The PDK used here is ASAP7 with modified .lib files: the timing, capacitance and power values were changed, while the .lef, .gds and wire RC files are unchanged. All results below are for the modified .lib, and differ from what the original PDK gives.

$ cat config.mk
export PLATFORM = asap7
export DESIGN_NAME = spi_periph
export DESIGN_NICKNAME = d
export VERILOG_FILES = /design/src/rtl/spi_periph.sv
export SDC_FILE = /design/constraint.sdc
export NUM_CORES = 1
export LEC_CHECK = 0
export BC_NLDM_LIB_FILES = /design/modified/asap7sc7p5t_AO_RVT_FF_nldm_211120.lib /design/modified/asap7sc7p5t_INVBUF_RVT_FF_nldm_220122.lib /design/modified/asap7sc7p5t_OA_RVT_FF_nldm_211120.lib /design/modified/asap7sc7p5t_SIMPLE_RVT_FF_nldm_211120.lib /design/modified/asap7sc7p5t_SEQ_RVT_FF_nldm_220123.lib
export BUFFER_PORTS_ARGS = -buffer_cell BUFx2_ASAP7_75t_R
export CORE_MARGIN = 1.2
export CORE_UTILIZATION = 60
export CORNER = BC
export CTS_BUF_LIST = BUFx4_ASAP7_75t_R BUFx8_ASAP7_75t_R
export DETAILED_ROUTE_END_ITERATION = 8
export PLACE_DENSITY = 0.83
export SLEW_MARGIN = 10
export SYNTH_ARGS = -nofsm -noshare
export SYNTH_HDL_FRONTEND = slang
export SYNTH_SLANG_ARGS = --single-unit
$ cat constraint.sdc
# times in ps, capacitances in fF
create_clock -name clk -period 390 [get_ports clk]
set_input_delay 58.5 -clock clk [delete_from_list [all_inputs] [get_ports clk]]
set_output_delay 58.5 -clock clk [all_outputs]
set_load 1 [all_outputs]
$ cat src/rtl/spi_periph.sv
// SPI target: oversampled sclk/cs/mosi, one DWIDTH-bit word per transfer MSB-first, single-entry TX buffer and RX register.
// Pin edge to action is 3 clk; no backpressure: host strobes always accepted, RX overwrite is flagged via sticky ovr.
module spi_periph #(
    parameter int DWIDTH = 8
) (
    input  logic              clk,
    input  logic              rst,
    input  logic              sclk,
    input  logic              cs,
    input  logic              mosi,
    output logic              miso,
    input  logic [DWIDTH-1:0] din,
    input  logic              wr,
    input  logic              rd,
    output logic [DWIDTH-1:0] dout,
    output logic              done,
    output logic              rx_valid,
    output logic              tx_full,
    output logic              ovr,
    output logic              busy
);

    localparam int CW = (DWIDTH > 2) ? $clog2(DWIDTH) : 1;
    localparam logic [CW-1:0] LAST = CW'(DWIDTH - 1);

    typedef enum logic {IDLE, SHIFT} state_t;

    logic [2:0]        sclk_s;
    logic [2:0]        cs_s;
    logic [1:0]        mosi_s;
    logic              sclk_rise, sclk_fall, cs_fall;

    state_t            state, state_n;
    logic [CW-1:0]     bitcnt, bitcnt_n;
    logic [DWIDTH-1:0] rx_sr, rx_sr_n, rx_shift;
    logic [DWIDTH-1:0] tx_sr, tx_sr_n;
    logic [DWIDTH-1:0] tx_buf, tx_buf_n;
    logic [DWIDTH-1:0] dout_n;
    logic              reload, reload_n;
    logic              miso_n, done_n, rx_valid_n, tx_full_n, ovr_n;
    logic              load, complete;

    // bit 0 = first sync flop, bit 1 = synchronized value, bit 2 = edge-detect history
    always_ff @(posedge clk or negedge rst) begin
        if (!rst) begin
            sclk_s <= 3'b000;
            cs_s   <= 3'b111;
            mosi_s <= 2'b00;
        end else begin
            sclk_s <= {sclk_s[1:0], sclk};
            cs_s   <= {cs_s[1:0], cs};
            mosi_s <= {mosi_s[0], mosi};
        end
    end

    assign sclk_rise = sclk_s[1] & ~sclk_s[2];
    assign sclk_fall = ~sclk_s[1] & sclk_s[2];
    assign cs_fall   = ~cs_s[1] & cs_s[2];
    assign busy      = ~cs_s[1];

    always_ff @(posedge clk or negedge rst) begin
        if (!rst) begin
            state    <= IDLE;
            bitcnt   <= '0;
            rx_sr    <= '0;
            tx_sr    <= '0;
            tx_buf   <= '0;
            reload   <= 1'b0;
            miso     <= 1'b0;
            dout     <= '0;
            done     <= 1'b0;
            rx_valid <= 1'b0;
            tx_full  <= 1'b0;
            ovr      <= 1'b0;
        end else begin
            state    <= state_n;
            bitcnt   <= bitcnt_n;
            rx_sr    <= rx_sr_n;
            tx_sr    <= tx_sr_n;
            tx_buf   <= tx_buf_n;
            reload   <= reload_n;
            miso     <= miso_n;
            dout     <= dout_n;
            done     <= done_n;
            rx_valid <= rx_valid_n;
            tx_full  <= tx_full_n;
            ovr      <= ovr_n;
        end
    end

    always_comb begin
        state_n    = state;
        bitcnt_n   = bitcnt;
        rx_sr_n    = rx_sr;
        tx_sr_n    = tx_sr;
        tx_buf_n   = tx_buf;
        reload_n   = reload;
        miso_n     = miso;
        dout_n     = dout;
        done_n     = 1'b0;
        rx_valid_n = rx_valid;
        tx_full_n  = tx_full;
        ovr_n      = ovr;
        load       = 1'b0;
        complete   = 1'b0;
        rx_shift   = {rx_sr[DWIDTH-2:0], mosi_s[1]};

        case (state)
            IDLE: begin
                if (cs_fall) begin
                    state_n  = SHIFT;
                    load     = 1'b1;
                    bitcnt_n = '0;
                    reload_n = 1'b0;
                end
            end
            SHIFT: begin
                // cs deassertion takes priority over any coincident sclk edge
                if (cs_s[1]) begin
                    state_n  = IDLE;
                    miso_n   = 1'b0;
                    bitcnt_n = '0;
                    reload_n = 1'b0;
                end else if (sclk_rise) begin
                    rx_sr_n = rx_shift;
                    if (bitcnt == LAST) begin
                        complete = 1'b1;
                        bitcnt_n = '0;
                        reload_n = 1'b1;
                    end else begin
                        bitcnt_n = bitcnt + CW'(1);
                    end
                end else if (sclk_fall) begin
                    if (reload) begin
                        load     = 1'b1;
                        reload_n = 1'b0;
                    end else begin
                        tx_sr_n = {tx_sr[DWIDTH-2:0], 1'b0};
                        miso_n  = tx_sr[DWIDTH-2];
                    end
                end
            end
            default: state_n = IDLE;
        endcase

        // shifter takes the current buffer; a same-cycle wr lands in the buffer afterwards
        if (load) begin
            tx_sr_n   = tx_full ? tx_buf : '0;
            miso_n    = tx_full & tx_buf[DWIDTH-1];
            tx_full_n = 1'b0;
        end
        if (wr) begin
            tx_buf_n  = din;
            tx_full_n = 1'b1;
        end

        if (complete) begin
            dout_n     = rx_shift;
            done_n     = 1'b1;
            rx_valid_n = 1'b1;
            ovr_n      = rd ? 1'b0 : (ovr | rx_valid);
        end else if (rd) begin
            rx_valid_n = 1'b0;
            ovr_n      = 1'b0;
        end
    end

endmodule

$ cat asap7_excerpts/config.mk
# From asap7/config.mk (excerpt)
# The design's config.mk overrides what is set with ?=.
export DONT_USE_CELLS          = *x1p*_ASAP7* *xp*_ASAP7*
export DONT_USE_CELLS          += SDF* ICG*
export IO_PLACER_H             ?= M4
export IO_PLACER_V             ?= M5
export MIN_ROUTING_LAYER       ?= M2
export MIN_CLK_ROUTING_LAYER   ?= M4
export MAX_ROUTING_LAYER       ?= M7
$ cat asap7_excerpts/tech.lef
# From asap7/lef/asap7_tech_1x_201209.lef (excerpt)
LAYER M2
  TYPE ROUTING ;
  DIRECTION HORIZONTAL ;
  WIDTH 0.018 ;
  PITCH 0.045 0.036 ;
END M2
LAYER M3
  TYPE ROUTING ;
  DIRECTION VERTICAL ;
  PITCH 0.036 ;
  WIDTH 0.018 ;
END M3
LAYER M4
  TYPE ROUTING ;
  DIRECTION HORIZONTAL ;
  PITCH 0.048 ;
  WIDTH 0.024 ;
END M4
LAYER M5
  TYPE ROUTING ;
  DIRECTION VERTICAL ;
  PITCH 0.048 ;
  WIDTH 0.024 ;
END M5
LAYER M6
  TYPE ROUTING ;
  DIRECTION HORIZONTAL ;
  PITCH 0.064 ;
  WIDTH 0.032 ;
END M6
LAYER M7
  TYPE ROUTING ;
  DIRECTION VERTICAL ;
  PITCH 0.064 ;
  WIDTH 0.032 ;
  TYPE ROUTING ;
  DIRECTION VERTICAL ;
END M7
# From asap7/lef/asap7sc7p5t_28_R_1x_220121a.lef (excerpt)
SITE asap7sc7p5t
  CLASS CORE ;
  SIZE 0.054 BY 0.270 ;
END asap7sc7p5t
$ cat asap7_excerpts/setRC.tcl
# From asap7/setRC.tcl (excerpt)
# kohm/um and fF/um, for estimates until the routed wires are extracted.
set_layer_rc -layer M2 -resistance 4.62311E-02 -capacitance 1.84542E-01
set_layer_rc -layer M3 -resistance 3.63251E-02 -capacitance 1.53955E-01
set_layer_rc -layer M4 -resistance 2.03083E-02 -capacitance 1.89434E-01
set_layer_rc -layer M5 -resistance 1.93005E-02 -capacitance 1.71593E-01
set_layer_rc -layer M6 -resistance 1.18619E-02 -capacitance 1.76146E-01
set_layer_rc -layer M7 -resistance 1.25311E-02 -capacitance 1.47030E-01
set_wire_rc -signal -resistance 3.23151E-02 -capacitance 1.73323E-01
set_wire_rc -clock -resistance 5.13971E-02 -capacitance 1.44549E-01
$ cat asap7_excerpts/modified/cells.lib
/* modified .lib: these are not the original PDK's values */
/* Excerpt of the modified library that the flow read. Cells: for some kinds of gate, the type with
   the most instances after synthesis of the first run. Some cells of the worst setup path after
   synthesis of the first run are included. Delay tables are given for some arcs of that path, cut
   to the rows and columns near its slews and loads. Further tables are examples, with their first
   few index points only. Units and nominal conditions, the same in each file, are given once. Other
   cells, attributes and tables are omitted. */
/* /design/modified/asap7sc7p5t_AO_RVT_FF_nldm_211120.lib (modified) */
library (asap7sc7p5t_AO_RVT_FF_nldm_211120) {
  delay_model : table_lookup;
  capacitive_load_unit (1,ff);
  leakage_power_unit : "1pW";
  time_unit : "1ps";
  voltage_unit : "1V";
  nom_voltage : 0.77;
  lu_table_template (delay_template_7x7_x1) {
    variable_1 : input_net_transition;
    variable_2 : total_output_net_capacitance;
  }
  power_lut_template (power_template_7x7_x1) {
    variable_1 : input_transition_time;
    variable_2 : total_output_net_capacitance;
  }
  cell (AO21x1_ASAP7_75t_R) {
    area : 0.08748;
    leakage_power () {
      value : 62.3315;
    }
    pin (Y) {
      direction : output;
      function : "(A1 * A2) + (B)";
      internal_power () {
        related_pin : "B";
        when : "(!A1 * !A2)";
        rise_power (power_template_7x7_x1) {
          index_1 ("5, 10");
          index_2 ("0.72, 1.44");
          values ( \
            "0.171897, 0.179984", \
            "0.163643, 0.170298" \
          );
        }
      }
    }
    pin (A1) {
      direction : input;
      capacitance : 0.502206;
      rise_capacitance : 0.502206;
      fall_capacitance : 0.495394;
    }
    pin (A2) {
      direction : input;
      capacitance : 0.51368;
      rise_capacitance : 0.51368;
      fall_capacitance : 0.513541;
    }
    pin (B) {
      direction : input;
      capacitance : 0.513915;
      rise_capacitance : 0.507723;
      fall_capacitance : 0.513915;
    }
  }
  cell (AOI21x1_ASAP7_75t_R) {
    area : 0.11664;
    pin (Y) {
      direction : output;
      function : "(!A1 * !B) + (!A2 * !B)";
      timing () {
        related_pin : "A2";
        timing_sense : negative_unate;
        timing_type : combinational;
        cell_rise (delay_template_7x7_x1) {
          index_1 ("5, 10, 20");
          index_2 ("0.36, 0.72, 1.44");
          values ( \
            "5.55999, 6.3638, 7.92787", \
            "6.52306, 7.37139, 8.95675", \
            "7.89174, 8.89098, 10.7227" \
          );
        }
      }
    }
    pin (A1) {
      direction : input;
      capacitance : 1.00423;
      rise_capacitance : 0.990857;
      fall_capacitance : 1.00423;
    }
    pin (A2) {
      direction : input;
      capacitance : 0.882714;
      rise_capacitance : 0.88196;
      fall_capacitance : 0.882714;
    }
    pin (B) {
      direction : input;
      capacitance : 1.00571;
      rise_capacitance : 1.00571;
      fall_capacitance : 1.0037;
    }
  }
}
/* /design/modified/asap7sc7p5t_INVBUF_RVT_FF_nldm_220122.lib (modified) */
library (asap7sc7p5t_INVBUF_RVT_FF_nldm_211120) {
  lu_table_template (delay_template_7x7_x1) {
    variable_1 : input_net_transition;
    variable_2 : total_output_net_capacitance;
  }
  cell (BUFx2_ASAP7_75t_R) {
    area : 0.0729;
    leakage_power () {
      value : 78.2807;
    }
    pin (Y) {
      direction : output;
      function : "A";
    }
    pin (A) {
      direction : input;
      capacitance : 0.519338;
      rise_capacitance : 0.519338;
      fall_capacitance : 0.519035;
    }
  }
  cell (BUFx6f_ASAP7_75t_R) {
    area : 0.1458;
    pin (Y) {
      direction : output;
      function : "A";
      timing () {
        related_pin : "A";
        timing_sense : positive_unate;
        timing_type : combinational;
        cell_fall (delay_template_7x7_x1) {
          index_1 ("20, 40");
          index_2 ("5.76, 11.52");
          values ( \
            "18.6272, 21.4189", \
            "23.2677, 26.1888" \
          );
        }
      }
    }
    pin (A) {
      direction : input;
      capacitance : 1.19984;
      rise_capacitance : 1.19984;
      fall_capacitance : 1.19666;
    }
  }
  cell (INVx1_ASAP7_75t_R) {
    area : 0.04374;
    leakage_power () {
      value : 39.7918;
    }
    pin (Y) {
      direction : output;
      function : "!A";
      timing () {
        related_pin : "A";
        timing_sense : negative_unate;
        timing_type : combinational;
        cell_rise (delay_template_7x7_x1) {
          index_1 ("5, 10");
          index_2 ("0.72, 1.44, 2.88");
          values ( \
            "4.27289, 5.8976, 9.07904", \
            "5.48885, 7.2811, 10.4482" \
          );
        }
      }
    }
    pin (A) {
      direction : input;
      capacitance : 0.567484;
      rise_capacitance : 0.567453;
      fall_capacitance : 0.567484;
    }
  }
}
/* /design/modified/asap7sc7p5t_OA_RVT_FF_nldm_211120.lib (modified) */
library (asap7sc7p5t_OA_RVT_FF_nldm_211120) {
  lu_table_template (delay_template_7x7_x1) {
    variable_1 : input_net_transition;
    variable_2 : total_output_net_capacitance;
  }
  cell (OA21x2_ASAP7_75t_R) {
    area : 0.10206;
    leakage_power () {
      value : 125.497;
    }
    pin (Y) {
      direction : output;
      function : "(A1 * B) + (A2 * B)";
      timing () {
        related_pin : "A1";
        timing_sense : positive_unate;
        timing_type : combinational;
        cell_rise (delay_template_7x7_x1) {
          index_1 ("5, 10");
          index_2 ("1.44, 2.88, 5.76");
          values ( \
            "12.9397, 15.0333, 18.6195", \
            "14.1488, 16.2429, 19.8263" \
          );
        }
      }
    }
    pin (A1) {
      direction : input;
      capacitance : 0.69256;
      rise_capacitance : 0.683334;
      fall_capacitance : 0.69256;
    }
    pin (A2) {
      direction : input;
      capacitance : 0.726309;
      rise_capacitance : 0.726309;
      fall_capacitance : 0.726232;
    }
    pin (B) {
      direction : input;
      capacitance : 0.71268;
      rise_capacitance : 0.71268;
      fall_capacitance : 0.704762;
    }
  }
}
/* /design/modified/asap7sc7p5t_SIMPLE_RVT_FF_nldm_211120.lib (modified) */
library (asap7sc7p5t_SIMPLE_RVT_FF_nldm_250407) {
  lu_table_template (delay_template_7x7) {
    variable_1 : input_net_transition;
    variable_2 : total_output_net_capacitance;
  }
  power_lut_template (power_template_7x7) {
    variable_1 : input_transition_time;
    variable_2 : total_output_net_capacitance;
  }
  cell (AND2x2_ASAP7_75t_R) {
    area : 0.08748;
    cell_leakage_power : 62.1449;
    leakage_power () {
      value : 62.1449;
    }
    pin (Y) {
      direction : output;
      function : "(A * B)";
      timing () {
        related_pin : "A";
        timing_sense : positive_unate;
        timing_type : combinational;
        cell_rise (delay_template_7x7) {
          index_1 ("5, 10");
          index_2 ("1.44, 2.88");
          values ( \
            "12.1676, 14.2511", \
            "12.9798, 15.0613" \
          );
        }
      }
    }
    pin (A) {
      direction : input;
      capacitance : 0.650356;
      rise_capacitance : 0.650356;
      fall_capacitance : 0.637371;
    }
    pin (B) {
      direction : input;
      capacitance : 0.663563;
      rise_capacitance : 0.66256;
      fall_capacitance : 0.663563;
    }
  }
  cell (NAND2x1_ASAP7_75t_R) {
    area : 0.08748;
    cell_leakage_power : 102.962;
    leakage_power () {
      value : 102.962;
    }
    pin (Y) {
      direction : output;
      function : "(!A) + (!B)";
      timing () {
        related_pin : "A";
        timing_sense : negative_unate;
        timing_type : combinational;
        cell_rise (delay_template_7x7) {
          index_1 ("5, 10, 20");
          index_2 ("0.72, 1.44, 2.88");
          values ( \
            "8.60798, 10.8305, 15.1507", \
            "10.4273, 12.6631, 17.0127", \
            "13.6467, 16.3069, 20.828" \
          );
        }
      }
    }
    pin (A) {
      direction : input;
      capacitance : 1.17609;
      rise_capacitance : 1.17609;
      fall_capacitance : 1.13939;
    }
    pin (B) {
      direction : input;
      capacitance : 1.1778;
      rise_capacitance : 1.17604;
      fall_capacitance : 1.1778;
    }
  }
  cell (NOR2x1_ASAP7_75t_R) {
    area : 0.08748;
    cell_leakage_power : 38.0745;
    leakage_power () {
      value : 38.0745;
    }
    pin (Y) {
      direction : output;
      function : "(!A * !B)";
      timing () {
        related_pin : "A";
        timing_sense : negative_unate;
        timing_type : combinational;
        cell_rise (delay_template_7x7) {
          index_1 ("5, 10, 20");
          index_2 ("0.72, 1.44, 2.88");
          values ( \
            "4.73646, 6.05516, 8.63438", \
            "5.58723, 6.94802, 9.54015", \
            "6.68329, 8.30574, 11.186" \
          );
        }
      }
      internal_power () {
        related_pin : "B";
        rise_power (power_template_7x7) {
          index_1 ("5, 10, 20");
          index_2 ("0.72, 1.44");
          values ( \
            "0.996549, 1.01958", \
            "0.970943, 0.990042", \
            "0.966418, 0.976109" \
          );
        }
      }
    }
    pin (A) {
      direction : input;
      capacitance : 1.10033;
      rise_capacitance : 1.06328;
      fall_capacitance : 1.10033;
    }
    pin (B) {
      direction : input;
      capacitance : 1.11523;
      rise_capacitance : 1.11523;
      fall_capacitance : 1.11325;
    }
  }
  cell (OR2x2_ASAP7_75t_R) {
    area : 0.08748;
    pin (Y) {
      direction : output;
      function : "(A) + (B)";
      timing () {
        related_pin : "B";
        timing_sense : positive_unate;
        timing_type : combinational;
        cell_fall (delay_template_7x7) {
          index_1 ("20, 40");
          index_2 ("1.44, 2.88, 5.76");
          values ( \
            "23.0268, 25.7329, 30.2939", \
            "28.1449, 30.9497, 35.5944" \
          );
        }
      }
    }
    pin (A) {
      direction : input;
      capacitance : 0.671719;
      rise_capacitance : 0.656968;
      fall_capacitance : 0.671719;
    }
    pin (B) {
      direction : input;
      capacitance : 0.669289;
      rise_capacitance : 0.669289;
      fall_capacitance : 0.668621;
    }
  }
  cell (OR3x1_ASAP7_75t_R) {
    area : 0.08748;
    cell_leakage_power : 63.3418;
    leakage_power () {
      value : 63.3418;
    }
    pin (Y) {
      direction : output;
      function : "(A) + (B) + (C)";
    }
    pin (A) {
      direction : input;
      capacitance : 0.764823;
      rise_capacitance : 0.764823;
      fall_capacitance : 0.763386;
    }
    pin (B) {
      direction : input;
      capacitance : 0.717429;
      rise_capacitance : 0.703708;
      fall_capacitance : 0.717429;
    }
    pin (C) {
      direction : input;
      capacitance : 0.756134;
      rise_capacitance : 0.740801;
      fall_capacitance : 0.756134;
    }
  }
  cell (OR5x1_ASAP7_75t_R) {
    area : 0.11664;
    pin (Y) {
      direction : output;
      function : "(A) + (B) + (C) + (D) + (E)";
      timing () {
        related_pin : "E";
        timing_sense : positive_unate;
        timing_type : combinational;
        cell_fall (delay_template_7x7) {
          index_1 ("5, 10, 20");
          index_2 ("1.44, 2.88");
          values ( \
            "38.4986, 44.2169", \
            "39.4173, 45.1477", \
            "41.0345, 46.7569" \
          );
        }
      }
    }
    pin (A) {
      direction : input;
      capacitance : 0.663788;
      rise_capacitance : 0.663788;
      fall_capacitance : 0.66156;
    }
    pin (B) {
      direction : input;
      capacitance : 0.611299;
      rise_capacitance : 0.597968;
      fall_capacitance : 0.611299;
    }
    pin (C) {
      direction : input;
      capacitance : 0.608955;
      rise_capacitance : 0.594977;
      fall_capacitance : 0.608955;
    }
    pin (D) {
      direction : input;
      capacitance : 0.60943;
      rise_capacitance : 0.594366;
      fall_capacitance : 0.60943;
    }
    pin (E) {
      direction : input;
      capacitance : 0.657129;
      rise_capacitance : 0.641106;
      fall_capacitance : 0.657129;
    }
  }
  cell (TIEHIx1_ASAP7_75t_R) {
    area : 0.04374;
    cell_leakage_power : 1.1243;
    leakage_power () {
      value : 1.1243;
    }
    pin (H) {
      direction : output;
      function : "1";
    }
  }
}
/* /design/modified/asap7sc7p5t_SEQ_RVT_FF_nldm_220123.lib (modified) */
library (asap7sc7p5t_SEQ_RVT_FF_nldm_220123) {
  lu_table_template (delay_template_7x7) {
    variable_1 : input_net_transition;
    variable_2 : total_output_net_capacitance;
  }
  power_lut_template (passive_power_template_7x1) {
    variable_1 : input_transition_time;
  }
  cell (DFFASRHQNx1_ASAP7_75t_R) {
    area : 0.37908;
    leakage_power () {
      value : 265.033;
    }
    pin (QN) {
      direction : output;
      function : "IQN";
      timing () {
        related_pin : "CLK";
        timing_sense : non_unate;
        timing_type : rising_edge;
        cell_fall (delay_template_7x7) {
          index_1 ("5, 10, 20");
          index_2 ("1.44, 2.88, 5.76");
          values ( \
            "44.8892, 51.8998, 62.5928", \
            "46.5955, 53.6069, 64.2966", \
            "49.699, 56.72, 67.4103" \
          );
        }
      }
    }
    pin (CLK) {
      direction : input;
      capacitance : 0.427679;
      rise_capacitance : 0.427679;
      fall_capacitance : 0.427514;
      internal_power () {
        when : "(!D * !RESETN * !SETN * !QN)";
        rise_power (passive_power_template_7x1) {
          index_1 ("5, 10, 20");
          values ( \
            "0.357915, 0.352736, 0.34772" \
          );
        }
      }
    }
    pin (D) {
      direction : input;
      capacitance : 0.529915;
      rise_capacitance : 0.529915;
      fall_capacitance : 0.527434;
    }
    pin (RESETN) {
      direction : input;
      capacitance : 0.682473;
      rise_capacitance : 0.682473;
      fall_capacitance : 0.680258;
    }
    pin (SETN) {
      direction : input;
      capacitance : 0.989791;
      rise_capacitance : 0.987793;
      fall_capacitance : 0.989791;
    }
    ff (IQN,IQNN) {
      clear : "!SETN";
      clocked_on : "CLK";
      next_state : "!D";
      preset : "!RESETN";
    }
  }
}
The following results are with the modified .lib, not the original.
## Cells and area after synthesis of the first run, for the excerpt's cell types

Instances and area:

| cell type | count | total area (µm²) |
|---|---|---|
| DFFASRHQNx1 | 48 | 18.196 |
| INVx1 | 25 | 1.094 |
| AO21x1 | 19 | 1.662 |
| NOR2x1 | 18 | 1.575 |
| AOI21x1 | 17 | 1.983 |
| OA21x2 | 12 | 1.225 |
| BUFx2 | 10 | 0.729 |
| AND2x2 | 9 | 0.787 |
| NAND2x1 | 5 | 0.437 |
| BUFx6f | 4 | 0.583 |
| OR3x1 | 3 | 0.262 |
| OR5x1 | 2 | 0.233 |
| OR2x2 | 1 | 0.087 |
| TIEHIx1 | 1 | 0.044 |
| other types (15) | 30 | 4.141 |
| total | 204 | 33.038 |

## Slew, load and delay along the worst setup path after synthesis of the first run

OpenSTA, ideal clock, no wires.

| start of the path | value |
|---|---|
| kind | register to register |
| launch clock arrival | 0.0 ps |

Arcs:

| cell type | timing arc | transitions | input slew (ps) | fanout | output load (fF) | cell delay (ps) |
|---|---|---|---|---|---|---|
| DFFASRHQNx1 | CLK to QN | rise to fall | 0.0 | 5 | 3.35 | 51.9 |
| OR2x2 | B to Y | fall to fall | 32.3 | 2 | 1.39 | 26.1 |
| OR5x1 | E to Y | fall to fall | 9.5 | 2 | 2.31 | 42.8 |
| BUFx6f | A to Y | fall to fall | 21.9 | 10 | 7.74 | 20.0 |
| OR3x1 | C to Y | fall to fall | 10.7 | 1 | 0.88 | 23.7 |
| AOI21x1 | A2 to Y | fall to rise | 10.7 | 1 | 0.53 | 7.0 |

| at the end point | value |
|---|---|
| data arrival time | 171.5 ps |
| data required time | 373.5 ps |
| path slack | 202.0 ps |

The following results are with the modified .lib, not the original.
==> results of run 1 <==
-- power groups by stage --
stage	clock network (mW)	registers, mW	logic (mW)
floorplan	0	0.212	0.0792
global placement	0	0.219	0.0801
detailed placement	0	0.220	0.0808
CTS	0.123	0.215	0.0810
global route	0.128	0.217	0.0857
finish	0.123	0.215	0.0809
-- flip-flops by register name, indices dropped and copies added, names as in the netlist, 2 cells and up --
| signal | count |
|---|---|
| sclk_s | 3 |
| mosi_s | 2 |
| rx_sr | 7 |
| tx_buf | 8 |
| tx_sr | 7 |
| dout | 8 |
| cs_s | 3 |
| bitcnt | 3 |
-- layout by cell type (no fill, tap or decap), types with 5 or more instances in the layout --
cell type    netlist  final
AOI21x1           17     17
NAND2x1            5      5
INVx1             25     25
DFFASRHQNx1       48     48
OA21x2            12     12
AOI22x1            6      6
AO21x1            19     19
BUFx4              0      6
AND2x2             9      9
BUFx2             10     28
TIEHIx1            1     48
NOR2x1            18     18
AOI221x1           6      6
-- routing by layer --
metal,up-vias,global-route usage (%)
M7,-,0
M6,0,0
M5,0,2.360
M4,21,2.647
M3,117,10.99
M2,1068,15.37
M1,763,-
-- worst max-delay path, stage by stage, from the launching register on --
cell and delay (ps):
DFFASRHQNx1 88, INVx2 30, OR5x1 69, NOR2x1 33
AO21x1 15
-- logic make-up after synthesis --
group | Yosys count | synth area share (%)
compound gates | 67 | 24.05
flops | 48 | 55.08
simple gates | 45 | 12.49
buf+inv | 43 | 8.252
other cells | 1 | 0.1324
-- area by class of cell --
class,instances,area (sq um)
Clock inverter,1,0.08748
Fill cell,266,13.52
Sequential cell,48,18.20
Clock buffer,7,0.7873
Tap cell,52,1.516
Inverter,27,1.239
Tie cell,48,2.100
Timing Repair Buffer,28,2.041
Multi-Input combinational cell,112,12.07
-- synth_stat cells (3+ instances only) --
library cell | n | area share [%]
AND2x2 | 9 | 2.4
AOI221x1 | 6 | 3.7
BUFx2 | 10 | 2.2
NAND2x1 | 5 | 1.3
AO21x1 | 19 | 5.0
AOI21x1 | 17 | 6.0
NOR2x1 | 18 | 4.8
AOI22x1 | 6 | 2.6
BUFx6f | 4 | 1.8
OA21x2 | 12 | 3.7
DFFASRHQNx1 | 48 | 55
OR3x1 | 3 | 0.79
INVx1 | 25 | 3.3
-- path summary, 6_finish.rpt --
| check | end | slack, ps | cells after the start |
|---|---|---|---|
| worst max-delay path | reload | 135 | 4 |
| worst min register to register | mosi_s[1] | 31 | 1 |
| worst max register to register | reload | 135 | 4 |
| worst min-delay path | mosi_s[0] | 12 | 1 |
| min in group asynchronous | rx_sr[2] | 35 | 1 |
| max in group asynchronous | cs_s[2] | 295 | 1 |
==> out/qor.txt, run 1 <==
ys flop type: DFFASRHQNx1
First DRT Iteration DRCs: 39
CTS tree: built
crit path capture type: flop
worst hold path type: in -> reg
ANT nets after route: 0
# port buffers: 28
reported max-cap violation count: 0
status: completed
M3 routed WL: 219 um
register area share after synthesis: 55.08%
Startpoint Class: flop
clock-pin slew on the worst setup and hold paths: 18 ps
first-pass GRT wire length: 795 um
Max Used Layer: M5
FMAX: 3919 MHz
Setup violations, final: 0
placed inst area: 37.16 sq um
hold path startpoint: mosi
Synth Cell Area: 33.04 sq um
Final #Nets: 285
DR vias: 1969
starting density of the core: 64.08%
Clock power frac: 29.3%
Std-Cell Rows: 26
final core occ: 73.78%
layout cell share with drive strength beyond 1: 23.62%
Fin. Hold Viols: 0
Crit. Startpoint: cs_s[1]
total negative slack: 0 ps
area of the core: 51.55 sq um
Tot GR Track Use: 6.333%
CP Class: reg -> reg
post-cts sizing count: 0
die width: 9.820 um
Remaining DRCs: 0
dpl cells: 315
Finished Layout Cells: 323
final period utilization: 65.43%
Synth async-reset ratio: 100.0%
largest net degree at the start of global routing: 49
M4 Routed Length: 50 um
syn avg cell area: 0.1620 sq um
Longest Clk Path Bufs: 2
worst reg2reg path startpoint: cs_s[1]
Root Driver: BUFx4
final hold slack: 11.72 ps
M2 WL: 186 um
die area: 96.43 sq um
num ports: 29
Post-Synthesis Cells: 204
peak supply drop: 0.003446 V
count of final max-slew check failures: 0
GR Overflow Total: 0
power share of the combinational group: 19.3%
Antenna Cells: 0
Reg power frac: 51.4%
CP max FO: 17
measured slew at the worst slew-check pin: 137.1 ps
Detailed Routing Iterations Pass 1: 4
Detailed Place HPWL: 346.9 um
Post-CTS Setup Repair Bufs: 0
Yosys reg bits: 48
Clock Skew: 3.512 ps
CTS Hold Bufs: 0
H-tree depth: 2
Crit path required time: 420 ps
Final WS setup: 134.8 ps
vias in the first global route: 1745
unrepaired setup endpoints after global routing: no
Critical Path AT: 285 ps
setup slack at placement: 140.1 ps
Netlist cell types: 29
Sw Share: 26.48%
switching power: 0.1109 mW
Tmin final: 255.2 ps
Routed WL: 475 um
power consumption: 0.4189 mW
max_slew headroom: 57.15%
P_int: 0.3080 mW
pwr dens: 11010 mW/mm^2
CTS Buf Count: 5
WL/cell: 1.471 um
placer congestion estimate: 0.5301
Ys Warns: 1
Leakage: 16.50 nW
die height: 9.820 um
area grow syn2layout: 15.14%
post-route design area: 38.04 sq um
Clk Latency, worst-skew pair: 44 ps
clock sink count: 48
routed vias/inst: 6.096
(Power assumes the default switching activity.)
==> run 2: changes to the inputs <==
--- a/config.mk
+++ b/config.mk
@@ -8,11 +8,11 @@
 export BC_NLDM_LIB_FILES = /design/modified/asap7sc7p5t_AO_RVT_FF_nldm_211120.lib /design/modified/asap7sc7p5t_INVBUF_RVT_FF_nldm_220122.lib /design/modified/asap7sc7p5t_OA_RVT_FF_nldm_211120.lib /design/modified/asap7sc7p5t_SIMPLE_RVT_FF_nldm_211120.lib /design/modified/asap7sc7p5t_SEQ_RVT_FF_nldm_220123.lib
 export BUFFER_PORTS_ARGS = -buffer_cell BUFx2_ASAP7_75t_R
 export CORE_MARGIN = 1.2
-export CORE_UTILIZATION = 60
+export CORE_UTILIZATION = 54
 export CORNER = BC
 export CTS_BUF_LIST = BUFx4_ASAP7_75t_R BUFx8_ASAP7_75t_R
 export DETAILED_ROUTE_END_ITERATION = 8
-export PLACE_DENSITY = 0.83
+export PLACE_DENSITY = 0.79
 export SLEW_MARGIN = 10
 export SYNTH_ARGS = -nofsm -noshare
 export SYNTH_HDL_FRONTEND = slang
==> constraint.sdc (replaced) <==
# times in ps, capacitances in fF
create_clock -name clk -period 210 [get_ports clk]
set_input_delay 31.5 -clock clk [delete_from_list [all_inputs] [get_ports clk]]
set_output_delay 31.5 -clock clk [all_outputs]
set_load 1 [all_outputs]
The following results are with the modified .lib, not the original.
==> run 2 against run 1 <==
Against the previous run:
- sequential share of layout area fell by 1.8 points
- cell area rose by 3.9%
- non-clock buffer count rose by 21
- sequential power rose by 83%
- first-iteration DRC count rose by 10%
- power rose by 80%
- wire length rose by 11%
- worst hold slack got worse by 5.3 ps
- critical path type unchanged
- count of clock-buffer cells in the layout fell by 2
- critical endpoint unchanged
- clock power rose by 50%
- global-route usage rose by 0.54 points
- flip-flop and latch count did not move
==> out/qor.txt, run 2 (synthesis results as in run 1) <==
num ports: 29 (unchanged)
max_slew headroom: 69.39% (+12 points)
P_int: 0.5424 mW (+76%)
r2r setup slk: 16 ps (-119 ps)
vias in the first global route: 2022 (+16%)
clock sink count: 48 (unchanged)
pwr dens: 19050 mW/mm^2 (+73%)
switching power: 0.2106 mW (+90%)
reported max-cap violation count: 0 (unchanged)
Remaining DRCs: 0 (unchanged)
status: completed
CP max stage delay: 56 ps (-32 ps)
Final #Nets: 306 (+7.4%)
Antenna Cells: 0 (unchanged)
worst hold path type: in -> async
Clk Latency, worst-skew pair: 43 ps (about the same)
largest registers: dout (8), tx_buf (8)
count of final max-slew check failures: 0 (unchanged)
CTS Hold Bufs: 16 (+16)
Startpoint Class: flop
Leakage: 17.34 nW (+5.1%)
Reg2Reg Depth: 5 (+1)
crit path capture type: flop
largest net degree at the start of global routing: 33 (-33%)
routed vias/inst: 5.965 (-2.1%)
Critical Path AT: 224 ps (-61 ps)
DR vias: 2070 (+5.1%)
# port buffers: 28 (unchanged)
Root Driver: BUFx4
Tot GR Track Use: 6.870% (+0.54 points)
ANT nets after route: 0 (unchanged)
peak supply drop: 0.004258 V (+24%)
dpl cells: 323 (+2.5%)
WL/cell: 1.519 um (+3.3%)
CP max FO: 11 (-6)
reg2reg end: reload
First DRT Iteration DRCs: 43 (+10%)
GR Overflow Total: 0 (unchanged)
clock-pin slew on the worst setup and hold paths: 18 ps (about the same)
Crit path required time: 240 ps (-180 ps)
Tmin final: 194.1 ps (-61.07 ps)
area of the core: 58.79 sq um (+14%)
Setup violations, final: 0 (unchanged)
die width: 10.22 um (+4.1%)
CP Class: reg -> reg
die area: 104.5 sq um (+8.3%)
FMAX: 5152 MHz (+31%)
Fin. Hold Viols: 0 (unchanged)
post-cts sizing count: 0 (unchanged)
Clock Skew: 2.517 ps (-0.9946 ps)
Detailed Routing Iterations Pass 1: 3 (-1)
placer congestion estimate: 0.5548 (+4.7%)
Detailed Place HPWL: 385.5 um (+11%)
CTS Buf Count: 5 (unchanged)
Sw Share: 27.97% (+1.5 points)
power share of the combinational group: 23.1% (+3.8 points)
total negative slack: 0 ps (unchanged)
final core occ: 67.24% (-6.5 points)
Critical-path top delay cell: DFFASRHQNx1
worst reg2reg path startpoint: bitcnt[1]
Clock power frac: 24.5% (-4.8 points)
Reg power frac: 52.4% (+1.0 points)
CTS tree: built
final period utilization: 92.44% (+27 points)
Final WS setup: 15.88 ps (-118.9 ps)
commonest non-fill, non-tap cells in the layout: DFFASRHQNx1, TIEHIx1, BUFx2, INVx1, AO21x1
first-pass GRT wire length: 905 um (+14%)
critical-path cell list: OR2x2, OR5x1, BUFx3, NOR2x1, AO21x1
Routed WL: 527 um (+11%)
die height: 10.22 um (+4.1%)
Finished Layout Cells: 347 (+7.4%)
Longest Clk Path Bufs: 2 (unchanged)
measured slew at the worst slew-check pin: 97.94 ps (-39.17 ps)
starting density of the core: 56.20% (-7.9 points)
setup slack at placement: 19.85 ps (-120.2 ps)
area grow syn2layout: 19.64%
unrepaired setup endpoints after global routing: no
Std-Cell Rows: 28 (+7.7%)
layout cell share with drive strength beyond 1: 28.87% (+5.2 points)
Post-CTS Setup Repair Bufs: 0 (unchanged)
H-tree depth: 2 (unchanged)
-- run 2: final cells by class --
cell class	count	area, sq um
Clock buffer	5	0.5103
Inverter	27	1.239
Tie cell	48	2.100
Clock inverter	2	0.1458
Multi-Input combinational cell	112	12.07
Fill cell	326	19.26
Sequential cell	48	18.20
Tap cell	56	1.633
Timing Repair Buffer	49	3.630
-- run 2: metal layers --
metal  routed length [um]  track usage [%]
M7                      0                0
M6                      0                0
M5                     23            2.357
M4                     50            2.428
M3                    262            13.53
M2                    191            15.34
-- run 2: critical path, delay by kind of cell, from the launching register on --
family,cells,cell delay (ps)
AND/OR/NAND/NOR,3,85
AO/OA/AOI/OAI,1,15
buffers and inverters,1,23
flip-flops,1,56
-- run 2: through the flow --
stage / hold WS (ps) / total power, mW / area, sq um
after detailed placement: 31.76 / 0.5671 / 37.63
final: 6.397 / 0.7531 / 39.53
after global routing: 3.775 / 0.7753 / 39.53
after CTS: 0.9303 / 0.7534 / 39.45
after floorplan: 2.871 / 0.5404 / 35.09
after global placement: 31.66 / 0.5648 / 37.63
-- run 2: power groups by stage --
stage,Combinational [mW],Sequential [mW],Clock [mW]
finish,0.174,0.394,0.185
floorplan,0.147,0.393,0
detailed placement,0.164,0.403,0
global placement,0.163,0.402,0
CTS,0.173,0.395,0.186
global route,0.183,0.397,0.195
-- run 2: how the worst max path moves through the flow --
stage / from / endpoint / slack [ps] / cells past startpoint
floorplan: bitcnt[0] / ovr / 22 / 5
global placement: bitcnt[1] / rx_valid / 23 / 5
detailed placement: bitcnt[1] / rx_valid / 20 / 5
CTS: bitcnt[1] / rx_valid / 16 / 5
global route: bitcnt[1] / reload / 10 / 5
finish: bitcnt[1] / reload / 16 / 5
